$ cat config.mk
export PLATFORM = asap7
export DESIGN_NAME = sb_cfg_loader
export DESIGN_NICKNAME = d
export VERILOG_FILES = /design/src/rtl/sb_cfg_loader.sv
export SDC_FILE = /design/constraint.sdc
export NUM_CORES = 1
export LEC_CHECK = 0
export ABC_AREA = 1
export BUFFER_PORTS_ARGS = -buffer_cell BUFx2_ASAP7_75t_R
export CORE_MARGIN = 1.2
export CORE_UTILIZATION = 48
export CORNER = TC
export CTS_BUF_LIST = BUFx2_ASAP7_75t_R
export DETAILED_ROUTE_END_ITERATION = 6
export PLACE_DENSITY = 0.78
export SLEW_MARGIN = 5
export SYNTH_ARGS = -nofsm -noshare
export SYNTH_HDL_FRONTEND = slang
export SYNTH_SLANG_ARGS = --single-unit
$ cat constraint.sdc
# times in ps, capacitances in fF
create_clock -name clk -period 315 [get_ports clk]
set_input_delay 15.75 -clock clk [delete_from_list [all_inputs] [get_ports clk]]
set_output_delay 15.75 -clock clk [all_outputs]
set_load 3 [all_outputs]
$ cat src/rtl/sb_cfg_loader.sv
// Daisy-chained configuration loader: forwards the frame stream one cycle late,
// captures a matching payload into a shadow register and applies it on commit.
module sb_cfg_loader #(
  parameter int unsigned CFG_SIZE = 128,
  parameter int unsigned ID_WIDTH = 3,
  parameter int unsigned ID       = 7,
  parameter int unsigned LANES    = 1
) (
  input  logic                clk,
  input  logic                crst_n,
  input  logic                cfg_in_start,
  input  logic [LANES-1:0]    cfg_bit_in,
  input  logic                cfg_commit,
  output logic                cfg_out_start,
  output logic [LANES-1:0]    cfg_bit_out,
  output logic [CFG_SIZE-1:0] cfg_value,
  output logic                cfg_pending,
  output logic                cfg_busy
);

  localparam int unsigned HDR_BEATS = ID_WIDTH / LANES;
  localparam int unsigned PAY_BEATS = CFG_SIZE / LANES;
  localparam int unsigned MAX_BEATS = (HDR_BEATS > PAY_BEATS) ? HDR_BEATS : PAY_BEATS;
  localparam int unsigned CNT_W     = (MAX_BEATS > 1) ? $clog2(MAX_BEATS) : 1;

  localparam logic [CNT_W-1:0]    HDR_LAST = CNT_W'(HDR_BEATS - 1);
  localparam logic [CNT_W-1:0]    PAY_LAST = CNT_W'(PAY_BEATS - 1);
  localparam logic [ID_WIDTH-1:0] ID_VEC   = ID_WIDTH'(ID);

  typedef enum logic [1:0] {
    ST_IDLE = 2'd0,
    ST_HDR  = 2'd1,
    ST_LOAD = 2'd2,
    ST_SKIP = 2'd3
  } state_e;

  state_e              state_q, state_d;
  logic [CNT_W-1:0]    cnt_q, cnt_d;
  logic                match_q, match_d;
  logic [CFG_SIZE-1:0] shadow_q, shadow_d;
  logic [CFG_SIZE-1:0] value_q, value_d;
  logic                pending_q, pending_d;
  logic                busy_q, busy_d;
  logic                out_start_q;
  logic [LANES-1:0]    bit_out_q;

  logic [LANES-1:0]    id_beat;
  logic                hdr_match;
  logic [CFG_SIZE-1:0] shadow_next;

  // Header is checked beat by beat against the matching slice of ID.
  assign id_beat   = LANES'(ID_VEC >> (32'(cnt_q) * LANES));
  assign hdr_match = (cfg_bit_in == id_beat) && ((cnt_q == '0) || match_q);

  // New beat enters at the top so the first beat ends up in the LSBs.
  if (CFG_SIZE > LANES) begin : g_shift
    assign shadow_next = {cfg_bit_in, shadow_q[CFG_SIZE-1:LANES]};
  end else begin : g_single
    assign shadow_next = cfg_bit_in;
  end

  always_comb begin
    state_d   = state_q;
    cnt_d     = cnt_q;
    match_d   = match_q;
    shadow_d  = shadow_q;
    value_d   = value_q;
    pending_d = pending_q;

    if (cfg_commit && pending_q && (state_q != ST_LOAD)) begin
      value_d   = shadow_q;
      pending_d = 1'b0;
    end

    if (cfg_in_start) begin
      state_d = ST_HDR;
      cnt_d   = '0;
    end else begin
      case (state_q)
        ST_HDR: begin
          match_d = hdr_match;
          if (cnt_q == HDR_LAST) begin
            cnt_d   = '0;
            state_d = hdr_match ? ST_LOAD : ST_SKIP;
          end else begin
            cnt_d = cnt_q + 1'b1;
          end
        end
        ST_LOAD: begin
          shadow_d = shadow_next;
          if (cnt_q == '0) begin
            pending_d = 1'b0;
          end
          if (cnt_q == PAY_LAST) begin
            cnt_d     = '0;
            state_d   = ST_IDLE;
            pending_d = 1'b1;
          end else begin
            cnt_d = cnt_q + 1'b1;
          end
        end
        ST_SKIP: begin
          if (cnt_q == PAY_LAST) begin
            cnt_d   = '0;
            state_d = ST_IDLE;
          end else begin
            cnt_d = cnt_q + 1'b1;
          end
        end
        default: ;
      endcase
    end

    busy_d = (state_d != ST_IDLE);
  end

  always_ff @(posedge clk or negedge crst_n) begin
    if (!crst_n) begin
      state_q     <= ST_IDLE;
      cnt_q       <= '0;
      match_q     <= 1'b0;
      shadow_q    <= '0;
      value_q     <= '0;
      pending_q   <= 1'b0;
      busy_q      <= 1'b0;
      out_start_q <= 1'b0;
      bit_out_q   <= '0;
    end else begin
      state_q     <= state_d;
      cnt_q       <= cnt_d;
      match_q     <= match_d;
      shadow_q    <= shadow_d;
      value_q     <= value_d;
      pending_q   <= pending_d;
      busy_q      <= busy_d;
      out_start_q <= cfg_in_start;
      bit_out_q   <= cfg_bit_in;
    end
  end

  assign cfg_out_start = out_start_q;
  assign cfg_bit_out   = bit_out_q;
  assign cfg_value     = value_q;
  assign cfg_pending   = pending_q;
  assign cfg_busy      = busy_q;

endmodule
==> results_tabular.tex, run 1 <==
\begin{tabular}{lr}
\hline
Metric & Value \\
\hline
\multicolumn{2}{l}{\textbf{Pwr}} \\
\quad Fraction of power spent switching nets & 34.56\% \\
\quad Part of the total power dissipated in the clock network & 23.7\% \\
\quad Internal power of the cells & $\sim$1.6 mW \\
\quad Power per unit of standard cell area & between 10000 and 15000 mW/mm² \\
\quad Total Power Consumption & 2.384 mW \\
\quad Sequential cell fraction of total power & 55.8\% \\
\quad Max rail drop VDD & between 0.003 and 0.004 V \\
\quad Leakage power summed over all cells & around 150 nW \\
\quad Switching Power & between 0.8 and 0.9 mW \\
\quad Combinational share of power & approximately a fifth \\
\multicolumn{2}{l}{\textbf{Drt}} \\
\quad Number of vias after detailed routing & 10530 \\
\quad M4 Wirelength & $\sim$280 µm \\
\quad DRC viols & 0 \\
\quad Initial DRC Count & 280 \\
\quad Routed wl M3 & $\sim$1500 µm \\
\quad Detailed-route vias per instance & between 6 and 7 \\
\quad Detailed-routing wirelength on M2 & between 1000 and 1500 µm \\
\quad Detailed-routing iteration count for the pre-antenna-repair pass & 4 \\
\quad Routed length per placed instance & about 1.7 µm \\
\quad Post-route antenna net violation count & 0 \\
\quad Total length of routed wires & 2950 µm \\
\multicolumn{2}{l}{\textbf{Setup path}} \\
\quad Worst path buffer plus inverter count & 2 \\
\quad Arrival time reported for the critical path endpoint & about 400 ps \\
\quad Cell family contributing the most delay on the critical path & flip-flops \\
\quad Crit-path max cell delay & around 76 ps \\
\quad Critical Path Start Type & flop \\
\quad Slowest cell on crit path & DFFASRHQNx1\_ASAP7\_75t\_R \\
\quad Cells along the critical path & INVx1 > AND3x2 > BUFx24 > NOR2x1 > AO21x1 \\
\quad Critical register-to-register path startpoint & state\_q[1]\$\_DFF\_PN0\_ \\
\quad Endpoint kind of the worst setup timing path & flop \\
\quad Crit path required time & around 400 ps \\
\quad Top fanout value on the critical path & between 100 and 150 \\
\quad Worst R2R Setup Slack & approximately 0.025 ps \\
\quad Critical path type & reg2reg \\
\quad Worst flop-to-flop path endpoint & shadow\_q[22]\$\_DFFE\_PN0P\_ \\
\quad Register-to-Register Path Depth & 5 \\
\multicolumn{2}{l}{\textbf{Floorplan}} \\
\quad Starting Density & 49.30\% \\
\quad Die width & $\sim$21 µm \\
\quad Cell row count & 69 \\
\quad Placeable Area & around 350 µm² \\
\quad Die Footprint & $\sim$460 µm² \\
\quad Top-level port count & between 100 and 150 \\
\quad Die extent in y & 21.44 µm \\
\multicolumn{2}{l}{\textbf{Finish}} \\
\quad Post-layout nets & 1555 \\
\quad Ratio of cells with drive above 1 in the final layout & between 20\% and 30\% \\
\quad Count of placed standard cells in the final layout, fillers left out & about 1700 \\
\quad Antenna diode instance count & 0 \\
\quad Layout-stage area growth over the synthesis result & 15.19\% \\
\quad Core occupancy in the finished layout & between 50 and 60\% \\
\multicolumn{2}{l}{\textbf{Global route}} \\
\quad Largest net degree at the start of global routing & $\sim$130 \\
\quad Global route overflow & 0 \\
\quad Number of global-route vias before repair & 9801 \\
\quad Total routing usage reported by global routing & 7.806\% \\
\quad Global-route wire length before repair & about 4800 µm \\
\multicolumn{2}{l}{\textbf{Clocking}} \\
\quad Number of clock sinks & 270 \\
\quad Cell chosen for the clock root & BUFx2\_ASAP7\_75t\_R \\
\quad H-tree depth & 2 \\
\quad Clk Latency, worst-skew pair & slightly above 100 ps \\
\quad CTS tree & done \\
\quad Maximum root-to-sink buffer count & 3 \\
\quad Total clock buffers created by CTS & 46 \\
\quad Clock-pin slew on the worst setup and hold paths & 25 ps \\
\multicolumn{2}{l}{\textbf{STA}} \\
\quad Crit share post-route & between 90 and 100\% \\
\quad Maximum operating frequency & 3175 MHz \\
\quad Aggregate negative setup slack & 0 ps \\
\quad Clock skew & 11.30 ps \\
\quad Pins over their slew limit & 0 \\
\quad RSZ-0062 raised after global routing & false \\
\quad Setup violations, final & 0 \\
\quad Count of final hold-check violations & 0 \\
\quad Worst Tran Pin Value & about 210 ps \\
\quad Minimum clock period & $\sim$310 ps \\
\quad Headroom to the max-slew limit & roughly a third \\
\multicolumn{2}{l}{\textbf{Yosys}} \\
\quad Xor and xnor fraction of the mapped netlist area & 0\% \\
\quad Most area-consuming cells after synthesis & DFFASRHQNx1\_ASAP7\_75t\_R, NOR2x1\_ASAP7\_75t\_R, AO21x2\_ASAP7\_75t\_R \\
\quad Area of the mapped netlist & approximately 170 µm² \\
\quad Area leader, netlist & DFFASRHQNx1\_ASAP7\_75t\_R \\
\quad Yosys warning total & 1 \\
\quad Adder-cell share of the synthesized area & 0\% \\
\quad Synthesized instance count & roughly 1100 \\
\quad Compound-cell area share of the yosys netlist & between 15 and 20\% \\
\quad Proportion of netlist area held by the largest area contributor & between 50\% and 60\% \\
\quad Post-Syn Area per Cell & 0.1571 µm² \\
\quad Yosys cell types & 25 \\
\quad Flops \& latches, synth & 270 \\
\quad Post-synthesis simple-gate area fraction & between 15 and 20\% \\
\quad Share of the yosys chip area belonging to registers & between 50\% and 60\% \\
\quad Main combinational cell family by area after synthesis & simple AND/OR/NAND/NOR gates \\
\multicolumn{2}{l}{\textbf{Worst hold path}} \\
\quad Worst hold path cell count & 7 \\
\quad Endpoint with the worst hold slack & state\_q[1]\$\_DFF\_PN0\_ \\
\quad Worst hold path type & in2reg \\
\quad Worst hold path startpoint & cfg\_in\_start \\
\multicolumn{2}{l}{\textbf{Run}} \\
\quad Max-cap violation count & 0 \\
\multicolumn{2}{l}{\textbf{Placement}} \\
\quad Detail Placement HPWL & between 1500 and 2000 µm \\
\quad Placed cells & roughly 1600 \\
\quad PortBufs & approximately 140 \\
\quad Placer Congestion & 0.5471 \\
\multicolumn{2}{l}{\textbf{Outcome}} \\
\quad Result of the run & finished clean \\
\hline
\end{tabular}
==> worst max path at each step <==
| stage | cells after the start | end | from | slack, ps |
|---|---|---|---|---|
| floorplan | 8 | shadow_q[37]$_DFFE_PN0P_ | state_q[1]$_DFF_PN0_ | 70 |
| global placement | 6 | cfg_pending$_DFF_PN0_ | state_q[1]$_DFF_PN0_ | 38 |
| detailed placement | 6 | cfg_pending$_DFF_PN0_ | state_q[1]$_DFF_PN0_ | 34 |
| CTS | 5 | shadow_q[22]$_DFFE_PN0P_ | state_q[1]$_DFF_PN0_ | 31 |
| global route | 5 | shadow_q[22]$_DFFE_PN0P_ | state_q[1]$_DFF_PN0_ | 4 |
| finish | 5 | shadow_q[22]$_DFFE_PN0P_ | state_q[1]$_DFF_PN0_ | 0.03 |
==> layer usage <==
layer / up-vias / part of all wire, % / global-route usage (%)
M1: 3987 / - / -
M2: 5843 / 37 / 17.98
M3: 562 / 50 / 15.62
M4: 138 / 9.4 / 2.301
M5: 2 / 3.8 / 2.558
M6: 0 / 0.034 / 0
M7: - / 0 / 0
==> flip-flops by register name, indices dropped and copies added (netlist names) <==
signal         count
cfg_bit_out        1
cfg_busy           1
cfg_out_start      1
cfg_pending        1
cfg_value        128
cnt_q              7
match_q            1
shadow_q         128
state_q            2
==> final cells by class <==
type | count | area (µm²)
Multi-Input combinational cell | 569 | 52.74
Tie cell | 270 | 11.81
Tap cell | 138 | 4.024
Sequential cell | 270 | 102.4
Fill cell | 1822 | 152.6
Clock buffer | 66 | 4.811
Clock inverter | 10 | 0.5832
Inverter | 209 | 9.244
Timing Repair Buffer | 184 | 14.94
==> power groups by stage <==
stage	Clock (mW)	Sequential (mW)	Combinational (mW)
after floorplan	0	1.32	0.428
after global placement	0	1.36	0.468
final	0.564	1.33	0.489
after detailed placement	0	1.36	0.478
after CTS	0.574	1.33	0.486
after global routing	0.612	1.35	0.518
==> per-stage QoR <==
stage / cell area (µm²) / hold WS (ps) / setup WS (ps)
finish: 200.5 / 14.35 / 0.02509
global route: 200.5 / 2.099 / 4.472
CTS: 200.4 / 4.216 / 31.07
detailed placement: 193.4 / 28.42 / 33.72
global placement: 193.4 / 28.51 / 37.63
floorplan: 185.8 / -5.413 / 69.61
==> repair_timing <==
item,4_1_cts,5_1_grt
setup buffers,0,1
endpoints found under the setup margin,0,16
hold buffers,21,0
endpoints found under the hold margin,285,0
==> synth_stat cells (all sizes together) <==
| cell | count |
|---|---|
| INV | 209 |
| TIEHI | 1 |
| AO22 | 1 |
| NAND3 | 3 |
| OR4 | 1 |
| AND2 | 3 |
| OR2 | 1 |
| OA22 | 1 |
| AOI21 | 4 |
| NAND2 | 12 |
| AO21 | 256 |
| AND3 | 8 |
| OA21 | 2 |
| NOR2 | 264 |
| DFFASRHQN | 270 |
| OAI21 | 6 |
| BUF | 59 |
| OR3 | 7 |
==> logic make-up (layout without fill, tap and decap cells) <==
logic type             count (synthesis)  count (layout)
and+or+nand+nor                      299             299
AOI/OAI and AO/OA                    270             270
DFF                                  270             270
buffers and inverters                268             469
other                                  1             270
==> cell usage in the layout (no fill, tap or decap), types with 8 or more instances in the layout <==
cell and instances:
AO21x1_ASAP7_75t_R 100, AO21x2_ASAP7_75t_R 156, BUFx2_ASAP7_75t_R 221, BUFx3_ASAP7_75t_R 17, BUFx6f_ASAP7_75t_R 8, DFFASRHQNx1_ASAP7_75t_R 270, INVx1_ASAP7_75t_R 206, INVx2_ASAP7_75t_R 11
NAND2x1_ASAP7_75t_R 12, NOR2x1_ASAP7_75t_R 264, TIEHIx1_ASAP7_75t_R 270
==> tightest hold or removal path: stages <==
cell and delay (ps):
BUFx2_ASAP7_75t_R 13, BUFx2_ASAP7_75t_R 15, BUFx2_ASAP7_75t_R 15, BUFx2_ASAP7_75t_R 15
BUFx2_ASAP7_75t_R 15, BUFx2_ASAP7_75t_R 26, NOR2x1_ASAP7_75t_R 15
Power figures use the tool's default switching activity.
==> run 2, diff against run 1 <==
--- a/config.mk
+++ b/config.mk
@@ -10,7 +10,7 @@
 export CORE_MARGIN = 1.2
 export CORE_UTILIZATION = 48
 export CORNER = TC
-export CTS_BUF_LIST = BUFx2_ASAP7_75t_R
+export CTS_BUF_LIST = BUFx4_ASAP7_75t_R
 export DETAILED_ROUTE_END_ITERATION = 6
 export PLACE_DENSITY = 0.78
 export SLEW_MARGIN = 5
==> constraint.sdc (replaced) <==
# times in ps, capacitances in fF
create_clock -name clk -period 410 [get_ports clk]
set_input_delay 20.5 -clock clk [delete_from_list [all_inputs] [get_ports clk]]
set_output_delay 20.5 -clock clk [all_outputs]
set_load 3 [all_outputs]
==> run 2 against run 1 <==
  * Hold slack worse by 14 ps
  * Sequential power is 23% lower
  * Maximum frequency is 6.9% lower
  * Via count is 0.97% lower
  * Combinational power is 24% lower
  * Total power is 18% lower
  * Clock power is 2% lower
  * First-iteration DRC count is 6.1% higher
==> results_tabular.tex, run 2 (same netlist as run 1, synthesis figures left out) <==
\begin{tabular}{lr}
\hline
Metric & Value \\
\hline
\multicolumn{2}{l}{\textbf{Outcome}} \\
\quad Result of the run & finished clean \\
\multicolumn{2}{l}{\textbf{STA}} \\
\quad Crit share post-route & 82.48\% (-18 points) \\
\quad Setup violations, final & 0 (unchanged) \\
\quad Clock skew & 7.341 ps (-3.954 ps) \\
\quad Maximum operating frequency & 2957 MHz (-6.9\%) \\
\quad Count of final hold-check violations & 0 (unchanged) \\
\quad RSZ-0062 raised after global routing & false \\
\quad Headroom to the max-slew limit & 10.49\% (-24 points) \\
\quad Pins over their slew limit & 0 (unchanged) \\
\quad Aggregate negative setup slack & 0 ps (unchanged) \\
\quad Worst Tran Pin Value & 286.4 ps (+75.40 ps) \\
\quad Minimum clock period & 338.2 ps (+23.19 ps) \\
\quad Hold Slack & 0.6444 ps (-13.71 ps) \\
\multicolumn{2}{l}{\textbf{Drt}} \\
\quad Detailed-route vias per instance & 6.146 (+0.14\%) \\
\quad Detailed-routing wirelength on M2 & 1087 µm (-0.37\%) \\
\quad M4 Wirelength & 300 µm (+8.7\%) \\
\quad Routed length per placed instance & 1.743 µm (+1.4\%) \\
\quad Post-route antenna net violation count & 0 (unchanged) \\
\quad Number of vias after detailed routing & 10430 (-0.97\%) \\
\quad Initial DRC Count & 297 (+6.1\%) \\
\quad Total length of routed wires & 2958 µm (+0.27\%) \\
\quad Routed wl M3 & 1471 µm (+0.27\%) \\
\quad Detailed-routing iteration count for the pre-antenna-repair pass & 4 (unchanged) \\
\quad Uppermost layer routed & M5 \\
\quad DRC viols & 0 (unchanged) \\
\multicolumn{2}{l}{\textbf{Finish}} \\
\quad Final instance area & 200.7 µm² (about the same) \\
\quad Leading cell types in the layout, fill and taps excluded & DFFASRHQNx1\_ASAP7\_75t\_R, TIEHIx1\_ASAP7\_75t\_R, NOR2x1\_ASAP7\_75t\_R \\
\quad Core occupancy in the finished layout & 56.83\% (about the same) \\
\quad Ratio of cells with drive above 1 in the final layout & 26.17\% (-0.95 points) \\
\quad Post-layout nets & 1543 (-0.77\%) \\
\quad Number of inserted filler cells in the final layout & 1819 (-0.16\%) \\
\quad Antenna diode instance count & 0 (unchanged) \\
\quad Layout-stage area growth over the synthesis result & 15.28\% (about the same) \\
\multicolumn{2}{l}{\textbf{Clocking}} \\
\quad CTS tree & done \\
\quad Clock-pin slew on the worst setup and hold paths & 18 ps (-6 ps) \\
\quad H-tree depth & 2 (unchanged) \\
\quad Cell chosen for the clock root & BUFx4\_ASAP7\_75t\_R \\
\quad Number of setup buffers added after CTS & 0 (unchanged) \\
\quad Clk Latency, worst-skew pair & 95 ps (-7 ps) \\
\quad Number of clock sinks & 270 (unchanged) \\
\quad Maximum root-to-sink buffer count & 3 (unchanged) \\
\quad Total clock buffers created by CTS & 47 (+2.2\%) \\
\quad Number of hold buffers added after cts & 18 (-14\%) \\
\multicolumn{2}{l}{\textbf{Setup path}} \\
\quad Critical Path Start Type & flop \\
\quad Top fanout value on the critical path & 130 (unchanged) \\
\quad Crit path required time & 496 ps (+93 ps) \\
\quad Critical path type & reg2reg \\
\quad Arrival time reported for the critical path endpoint & 424 ps (+21 ps) \\
\quad Endpoint kind of the worst setup timing path & flop \\
\multicolumn{2}{l}{\textbf{Global route}} \\
\quad Global-route wire length before repair & 4746 µm (-0.73\%) \\
\quad Total routing usage reported by global routing & 7.770\% (-0.036 points) \\
\quad Global route overflow & 0 (unchanged) \\
\quad Number of global-route vias before repair & 9518 (-2.9\%) \\
\quad Largest net degree at the start of global routing & 131 (unchanged) \\
\multicolumn{2}{l}{\textbf{Placement}} \\
\quad Area post-placement & 192.2 µm² (-0.59\%) \\
\quad Placer Congestion & 0.5437 (-0.62\%) \\
\quad PortBufs & 136 (unchanged) \\
\quad Detail Placement HPWL & 1975 µm (-0.36\%) \\
\multicolumn{2}{l}{\textbf{Pwr}} \\
\quad Fraction of power spent switching nets & 31.87\% (-2.7 points) \\
\quad Part of the total power dissipated in the clock network & 28.3\% (+4.6 points) \\
\quad Internal power of the cells & 1.327 mW (-15\%) \\
\quad Combinational share of power & 19.1\% (-1.4 points) \\
\quad Power per unit of standard cell area & 9709 mW/mm² (-18\%) \\
\quad Switching Power & 0.6208 mW (-25\%) \\
\quad Max rail drop VDD & 0.003218 V (-8.2\%) \\
\quad Leakage power summed over all cells & 145.2 nW (-0.14\%) \\
\quad Sequential cell fraction of total power & 52.6\% (-3.2 points) \\
\multicolumn{2}{l}{\textbf{Floorplan}} \\
\quad Die extent in y & 21.44 µm (unchanged) \\
\quad Cell row count & 69 (unchanged) \\
\quad Starting Density & 49.30\% (unchanged) \\
\quad Die width & 21.44 µm (unchanged) \\
\quad Placeable Area & 353.1 µm² (unchanged) \\
\quad Top-level port count & 137 (unchanged) \\
\quad Die Footprint & 459.8 µm² (unchanged) \\
\multicolumn{2}{l}{\textbf{Worst hold path}} \\
\quad Worst hold path type & in2async \\
\multicolumn{2}{l}{\textbf{Run}} \\
\quad Max-cap violation count & 0 (unchanged) \\
\hline
\end{tabular}
==> run 2: per-layer routing <==
layer  up-vias  global-route usage [%]
M1        3956                       -
M2        5811                   17.81
M3         542                   15.69
M4         121                   2.739
M5           0                   1.962
M6           0                       0
M7           -                       0
==> run 2: through the flow <==
step           power (mW)  instances  worst slack, ps
2_1_floorplan       1.344       1377            164.6
3_3_place_gp        1.396       1609            113.6
3_5_place_dp        1.407       1609            106.9
4_1_cts             1.957       1697            99.27
5_1_grt             2.019       1697            70.54
6_report            1.948       1697            71.83
==> run 2: power by group through the flow <==
stage | sequential (mW) | clock [mW] | combinational (mW)
5_1_grt | 1.04 | 0.586 | 0.395
6_report | 1.03 | 0.551 | 0.372
4_1_cts | 1.03 | 0.559 | 0.371
3_5_place_dp | 1.04 | 0 | 0.366
2_1_floorplan | 1.02 | 0 | 0.329
3_3_place_gp | 1.04 | 0 | 0.358
==> run 2: path summary, 6_finish.rpt <==
path | to | depth (start not counted) | slack (ps) | from
max in group asynchronous | shadow_q[91]$_DFFE_PN0P_ | 5 | 306 | crst_n
min in group clk | cfg_bit_out$_DFF_PN0_ | 6 | 17 | cfg_bit_in
min | cfg_value[30]$_DFFE_PN0P_ | 5 | 0.6 | crst_n
max reg2reg | shadow_q[64]$_DFFE_PN0P_ | 5 | 72 | state_q[1]$_DFF_PN0_
min reg2reg | cnt_q[1]$_DFFE_PN0P_ | 1 | 65 | cnt_q[1]$_DFFE_PN0P_
max | shadow_q[64]$_DFFE_PN0P_ | 5 | 72 | state_q[1]$_DFF_PN0_
==> run 2: critical path, stage by stage (launching register included) <==
cell and delay (ps):
DFFASRHQNx1_ASAP7_75t_R 79, INVx1_ASAP7_75t_R 25, AND3x1_ASAP7_75t_R 41, BUFx10_ASAP7_75t_R 59
NOR2x1_ASAP7_75t_R 31, AO21x1_ASAP7_75t_R 28
==> run 2: layout make-up <==
cell class	instances	area (µm²)	share of cell area, %
timing repair buffer	171	13.50	6.728
clock inverter	3	0.1750	0.08719
sequential	270	102.4	51.01
tie	270	11.81	5.885
clock buffer	67	6.838	3.408
inverter	209	9.244	4.607
multi-input combinational	569	52.72	26.27
tap	138	4.024	2.005
==> run 3, diff against run 2 <==
--- a/config.mk
+++ b/config.mk
@@ -5,14 +5,14 @@
 export SDC_FILE = /design/constraint.sdc
 export NUM_CORES = 1
 export LEC_CHECK = 0
-export ABC_AREA = 1
+export ABC_AREA = 0
 export BUFFER_PORTS_ARGS = -buffer_cell BUFx2_ASAP7_75t_R
 export CORE_MARGIN = 1.2
 export CORE_UTILIZATION = 48
 export CORNER = TC
 export CTS_BUF_LIST = BUFx4_ASAP7_75t_R
 export DETAILED_ROUTE_END_ITERATION = 6
-export PLACE_DENSITY = 0.78
+export PLACE_DENSITY = 0.8
 export SLEW_MARGIN = 5
 export SYNTH_ARGS = -nofsm -noshare
 export SYNTH_HDL_FRONTEND = slang
==> constraint.sdc (replaced) <==
# times in ps, capacitances in fF
create_clock -name clk -period 280 [get_ports clk]
set_input_delay 14 -clock clk [delete_from_list [all_inputs] [get_ports clk]]
set_output_delay 14 -clock clk [all_outputs]
set_load 3 [all_outputs]
==> run 3 against run 2 <==
  * Combinational power decreased by 26%
  * Worst setup slack got worse by 55 ps
  * Synthesized cell count decreased by 6.3%
  * Global-route usage increased by 0.097 points
  * Clock power increased by 43%
  * Sequential cell count unchanged
  * Final cell count decreased by 2.7%
==> results_tabular.tex, run 3 <==
\begin{tabular}{lr}
\hline
Metric & Value \\
\hline
\multicolumn{2}{l}{\textbf{STA}} \\
\quad Pins over their slew limit & 0 (unchanged) \\
\quad Hold Slack & 6.614 ps (+5.969 ps) \\
\quad Minimum clock period & 263.3 ps (-74.88 ps) \\
\quad Crit share post-route & 94.03\% (+12 points) \\
\quad Post-route setup slack & 16.71 ps (-55.12 ps) \\
\quad Worst Tran Pin Value & 240.0 ps (-46.44 ps) \\
\quad Setup violations, final & 0 (unchanged) \\
\quad Clock skew & 8.374 ps (+1.033 ps) \\
\quad Count of final hold-check violations & 0 (unchanged) \\
\quad RSZ-0062 raised after global routing & false \\
\quad Maximum operating frequency & 3798 MHz (+28\%) \\
\quad Aggregate negative setup slack & 0 ps (unchanged) \\
\quad Headroom to the max-slew limit & 25.01\% (+15 points) \\
\multicolumn{2}{l}{\textbf{Yosys}} \\
\quad Proportion of netlist area held by the largest area contributor & 59.38\% (+0.58 points) \\
\quad Yosys cell types & 27 (+8.0\%) \\
\quad Flops \& latches, synth & 270 (unchanged) \\
\quad Area of the mapped netlist & 172.4 µm² (-0.97\%) \\
\quad Synth async-reset ratio & 100.0\% (unchanged) \\
\quad Yosys warning total & 1 (unchanged) \\
\quad Top\_reg\_cell synth & DFFASRHQNx1\_ASAP7\_75t\_R \\
\quad Most instantiated cells after synthesis & DFFASRHQNx1\_ASAP7\_75t\_R, INVx1\_ASAP7\_75t\_R, NAND2x1\_ASAP7\_75t\_R \\
\quad Area leader, netlist & DFFASRHQNx1\_ASAP7\_75t\_R \\
\quad Most area-consuming cells after synthesis & DFFASRHQNx1\_ASAP7\_75t\_R, AOI21x1\_ASAP7\_75t\_R, OA21x2\_ASAP7\_75t\_R \\
\quad Share of the yosys chip area belonging to registers & 59.38\% (+0.58 points) \\
\quad Synthesized instance count & 1038 (-6.3\%) \\
\quad Post-Syn Area per Cell & 0.1661 µm² (+5.7\%) \\
\quad Most used standard cell by instance count after synthesis & DFFASRHQNx1\_ASAP7\_75t\_R \\
\multicolumn{2}{l}{\textbf{Drt}} \\
\quad Detailed-route vias per instance & 6.321 (+2.9\%) \\
\quad Post-route antenna net violation count & 0 (unchanged) \\
\quad DRC viols & 0 (unchanged) \\
\quad M4 Wirelength & 300 µm (unchanged) \\
\quad Detailed-routing wirelength on M2 & 1121 µm (+3.1\%) \\
\quad Routed wl M3 & 1438 µm (-2.2\%) \\
\quad Routed length per placed instance & 1.786 µm (+2.4\%) \\
\quad Total length of routed wires & 2950 µm (-0.27\%) \\
\quad Number of vias after detailed routing & 10440 (+0.12\%) \\
\quad Detailed-routing iteration count for the pre-antenna-repair pass & 3 (-1) \\
\quad Initial DRC Count & 201 (-32\%) \\
\multicolumn{2}{l}{\textbf{Finish}} \\
\quad Ratio of cells with drive above 1 in the final layout & 36.06\% (+9.9 points) \\
\quad Layout-stage area growth over the synthesis result & 18.04\% \\
\quad Number of inserted filler cells in the final layout & 1749 (-3.8\%) \\
\quad Post-layout nets & 1494 (-3.2\%) \\
\quad Antenna diode instance count & 0 (unchanged) \\
\quad Count of placed standard cells in the final layout, fillers left out & 1652 (-2.7\%) \\
\quad Leading cell types in the layout, fill and taps excluded & DFFASRHQNx1\_ASAP7\_75t\_R, TIEHIx1\_ASAP7\_75t\_R, BUFx2\_ASAP7\_75t\_R \\
\multicolumn{2}{l}{\textbf{Setup path}} \\
\quad Critical path type & reg2reg \\
\quad Critical register-to-register path startpoint & state\_q[1]\$\_DFF\_PN0\_ \\
\quad Critical Path Start Type & flop \\
\quad Register-to-Register Path Depth & 6 (+1) \\
\quad Worst flop-to-flop path endpoint & cfg\_pending\$\_DFF\_PN0\_ \\
\quad Worst R2R Setup Slack & 17 ps (-55 ps) \\
\quad Cells along the critical path & INVx2 > AND3x1 > BUFx6f > AND4x1 > OAI22x1 > BUFx2 \\
\quad Endpoint kind of the worst setup timing path & flop \\
\quad Top fanout value on the critical path & 37 (-72\%) \\
\quad Crit path required time & 375 ps (-121 ps) \\
\quad Arrival time reported for the critical path endpoint & 358 ps (-66 ps) \\
\quad Worst path buffer plus inverter count & 3 (+1) \\
\quad Cell family contributing the most delay on the critical path & buffers and inverters \\
\quad Slowest cell on crit path & DFFASRHQNx1\_ASAP7\_75t\_R \\
\quad Crit-path max cell delay & 73 ps (-6 ps) \\
\multicolumn{2}{l}{\textbf{Run}} \\
\quad Max-cap violation count & 0 (unchanged) \\
\multicolumn{2}{l}{\textbf{Global route}} \\
\quad Total routing usage reported by global routing & 7.867\% (+0.097 points) \\
\quad Global route overflow & 0 (unchanged) \\
\quad Global-route wire length before repair & 4815 µm (+1.5\%) \\
\quad Largest net degree at the start of global routing & 82 (-37\%) \\
\quad Number of global-route vias before repair & 9687 (+1.8\%) \\
\multicolumn{2}{l}{\textbf{Pwr}} \\
\quad Power per unit of standard cell area & 10340 mW/mm² (+6.5\%) \\
\quad Total Power Consumption & 2.105 mW (+8.0\%) \\
\quad Leakage power summed over all cells & 157.3 nW (+8.3\%) \\
\quad Max rail drop VDD & 0.002943 V (-8.6\%) \\
\multicolumn{2}{l}{\textbf{Clocking}} \\
\quad CTS tree & done \\
\quad Clk Latency, worst-skew pair & 97 ps (+2 ps) \\
\quad Number of setup buffers added after CTS & 0 (unchanged) \\
\quad H-tree depth & 2 (unchanged) \\
\quad Maximum root-to-sink buffer count & 3 (unchanged) \\
\quad Cell chosen for the clock root & BUFx4\_ASAP7\_75t\_R \\
\quad Total clock buffers created by CTS & 46 (-2.1\%) \\
\quad Clock-pin slew on the worst setup and hold paths & 19 ps (about the same) \\
\quad Number of clock sinks & 270 (unchanged) \\
\multicolumn{2}{l}{\textbf{Placement}} \\
\quad Placed cells & 1559 (-3.1\%) \\
\quad PortBufs & 136 (unchanged) \\
\quad Placer Congestion & 0.5685 (+4.6\%) \\
\quad Pre-CTS setup slack & 28.43 ps (-78.51 ps) \\
\quad Detail Placement HPWL & 2066 µm (+4.6\%) \\
\multicolumn{2}{l}{\textbf{Worst hold path}} \\
\quad Worst hold path type & in2async \\
\multicolumn{2}{l}{\textbf{Floorplan}} \\
\quad Die extent in y & 21.35 µm (-0.43\%) \\
\quad Starting Density & 48.96\% (-0.34 points) \\
\quad Placeable Area & 352.1 µm² (-0.28\%) \\
\quad Die width & 21.35 µm (-0.43\%) \\
\quad Cell row count & 69 (unchanged) \\
\quad Top-level port count & 137 (unchanged) \\
\quad Die Footprint & 455.8 µm² (-0.87\%) \\
\multicolumn{2}{l}{\textbf{Outcome}} \\
\quad Result of the run & finished clean \\
\hline
\end{tabular}
run 3: area by class of cell:
cell class | count | area, µm² | area share (%)
Sequential cell | 270 | 102.4 | 50.30
Multi-Input combinational cell | 565 | 55.96 | 27.50
Timing Repair Buffer | 196 | 16.30 | 8.011
Tie cell | 270 | 11.81 | 5.804
Inverter | 140 | 6.182 | 3.038
Clock buffer | 59 | 6.022 | 2.959
Tap cell | 138 | 4.024 | 1.978
Clock inverter | 14 | 0.8311 | 0.4084
run 3: stage by stage:
stage / cell area, µm² / utilization, %
after global placement: 195.1 / 55.40
after detailed placement: 195.1 / 55.40
after global routing: 203.5 / 57.79
after floorplan: 184.1 / -
after CTS: 203.5 / 57.79
final: 203.5 / 57.79
run 3: cell families after synthesis:
kind of cell	synth area share (%)
AOI/OAI and AO/OA	17.34
buffers and inverters	8.137
other	0.02537
xor gates and xnor gates	0.3722
DFF	59.38
and+or+nand+nor	14.75
run 3: how the worst max path moves through the flow:
stage,start,end,slack (ps),depth (start not counted)
final,state_q[1]$_DFF_PN0_,cfg_pending$_DFF_PN0_,17,6
after global routing,state_q[1]$_DFF_PN0_,cfg_pending$_DFF_PN0_,10,6
after CTS,state_q[1]$_DFF_PN0_,cfg_pending$_DFF_PN0_,18,6
after detailed placement,state_q[0]$_DFF_PN0_,shadow_q[48]$_DFFE_PN0P_,28,5
after global placement,state_q[0]$_DFF_PN0_,shadow_q[65]$_DFFE_PN0P_,35,5
after floorplan,state_q[0]$_DFF_PN0_,cfg_value[100]$_DFFE_PN0P_,41,8
run 3: where the power goes:
part	total, mW	internal [mW]	switching [mW]
logic	0.274	0.109	0.165
clock network	0.786	0.385	0.400
registers	1.05	1.03	0.0171
total	2.10	1.52	0.583
run 3: timing repair:
item	in CTS	in global routing
hold endpoints to repair	214	0
hold buffers	20	0
setup endpoints to repair	0	0
run 3: tightest hold or removal path, stage by stage:
cell and delay, ps:
BUFx2_ASAP7_75t_R 13, BUFx2_ASAP7_75t_R 16, BUFx2_ASAP7_75t_R 15, BUFx2_ASAP7_75t_R 16, BUFx8_ASAP7_75t_R 21, BUFx8_ASAP7_75t_R 31
run 3: layer usage:
| layer | track usage (%) | part of all wire, % | vias to the layer above |
|---|---|---|---|
| M1 | - | - | 3873 |
| M3 | 15.52 | 49 | 534 |
| M7 | 0 | 0 | - |
| M5 | 1.807 | 3.1 | 0 |
| M4 | 2.595 | 10 | 129 |
| M2 | 18.83 | 38 | 5907 |
| M6 | 0 | 0 | 0 |
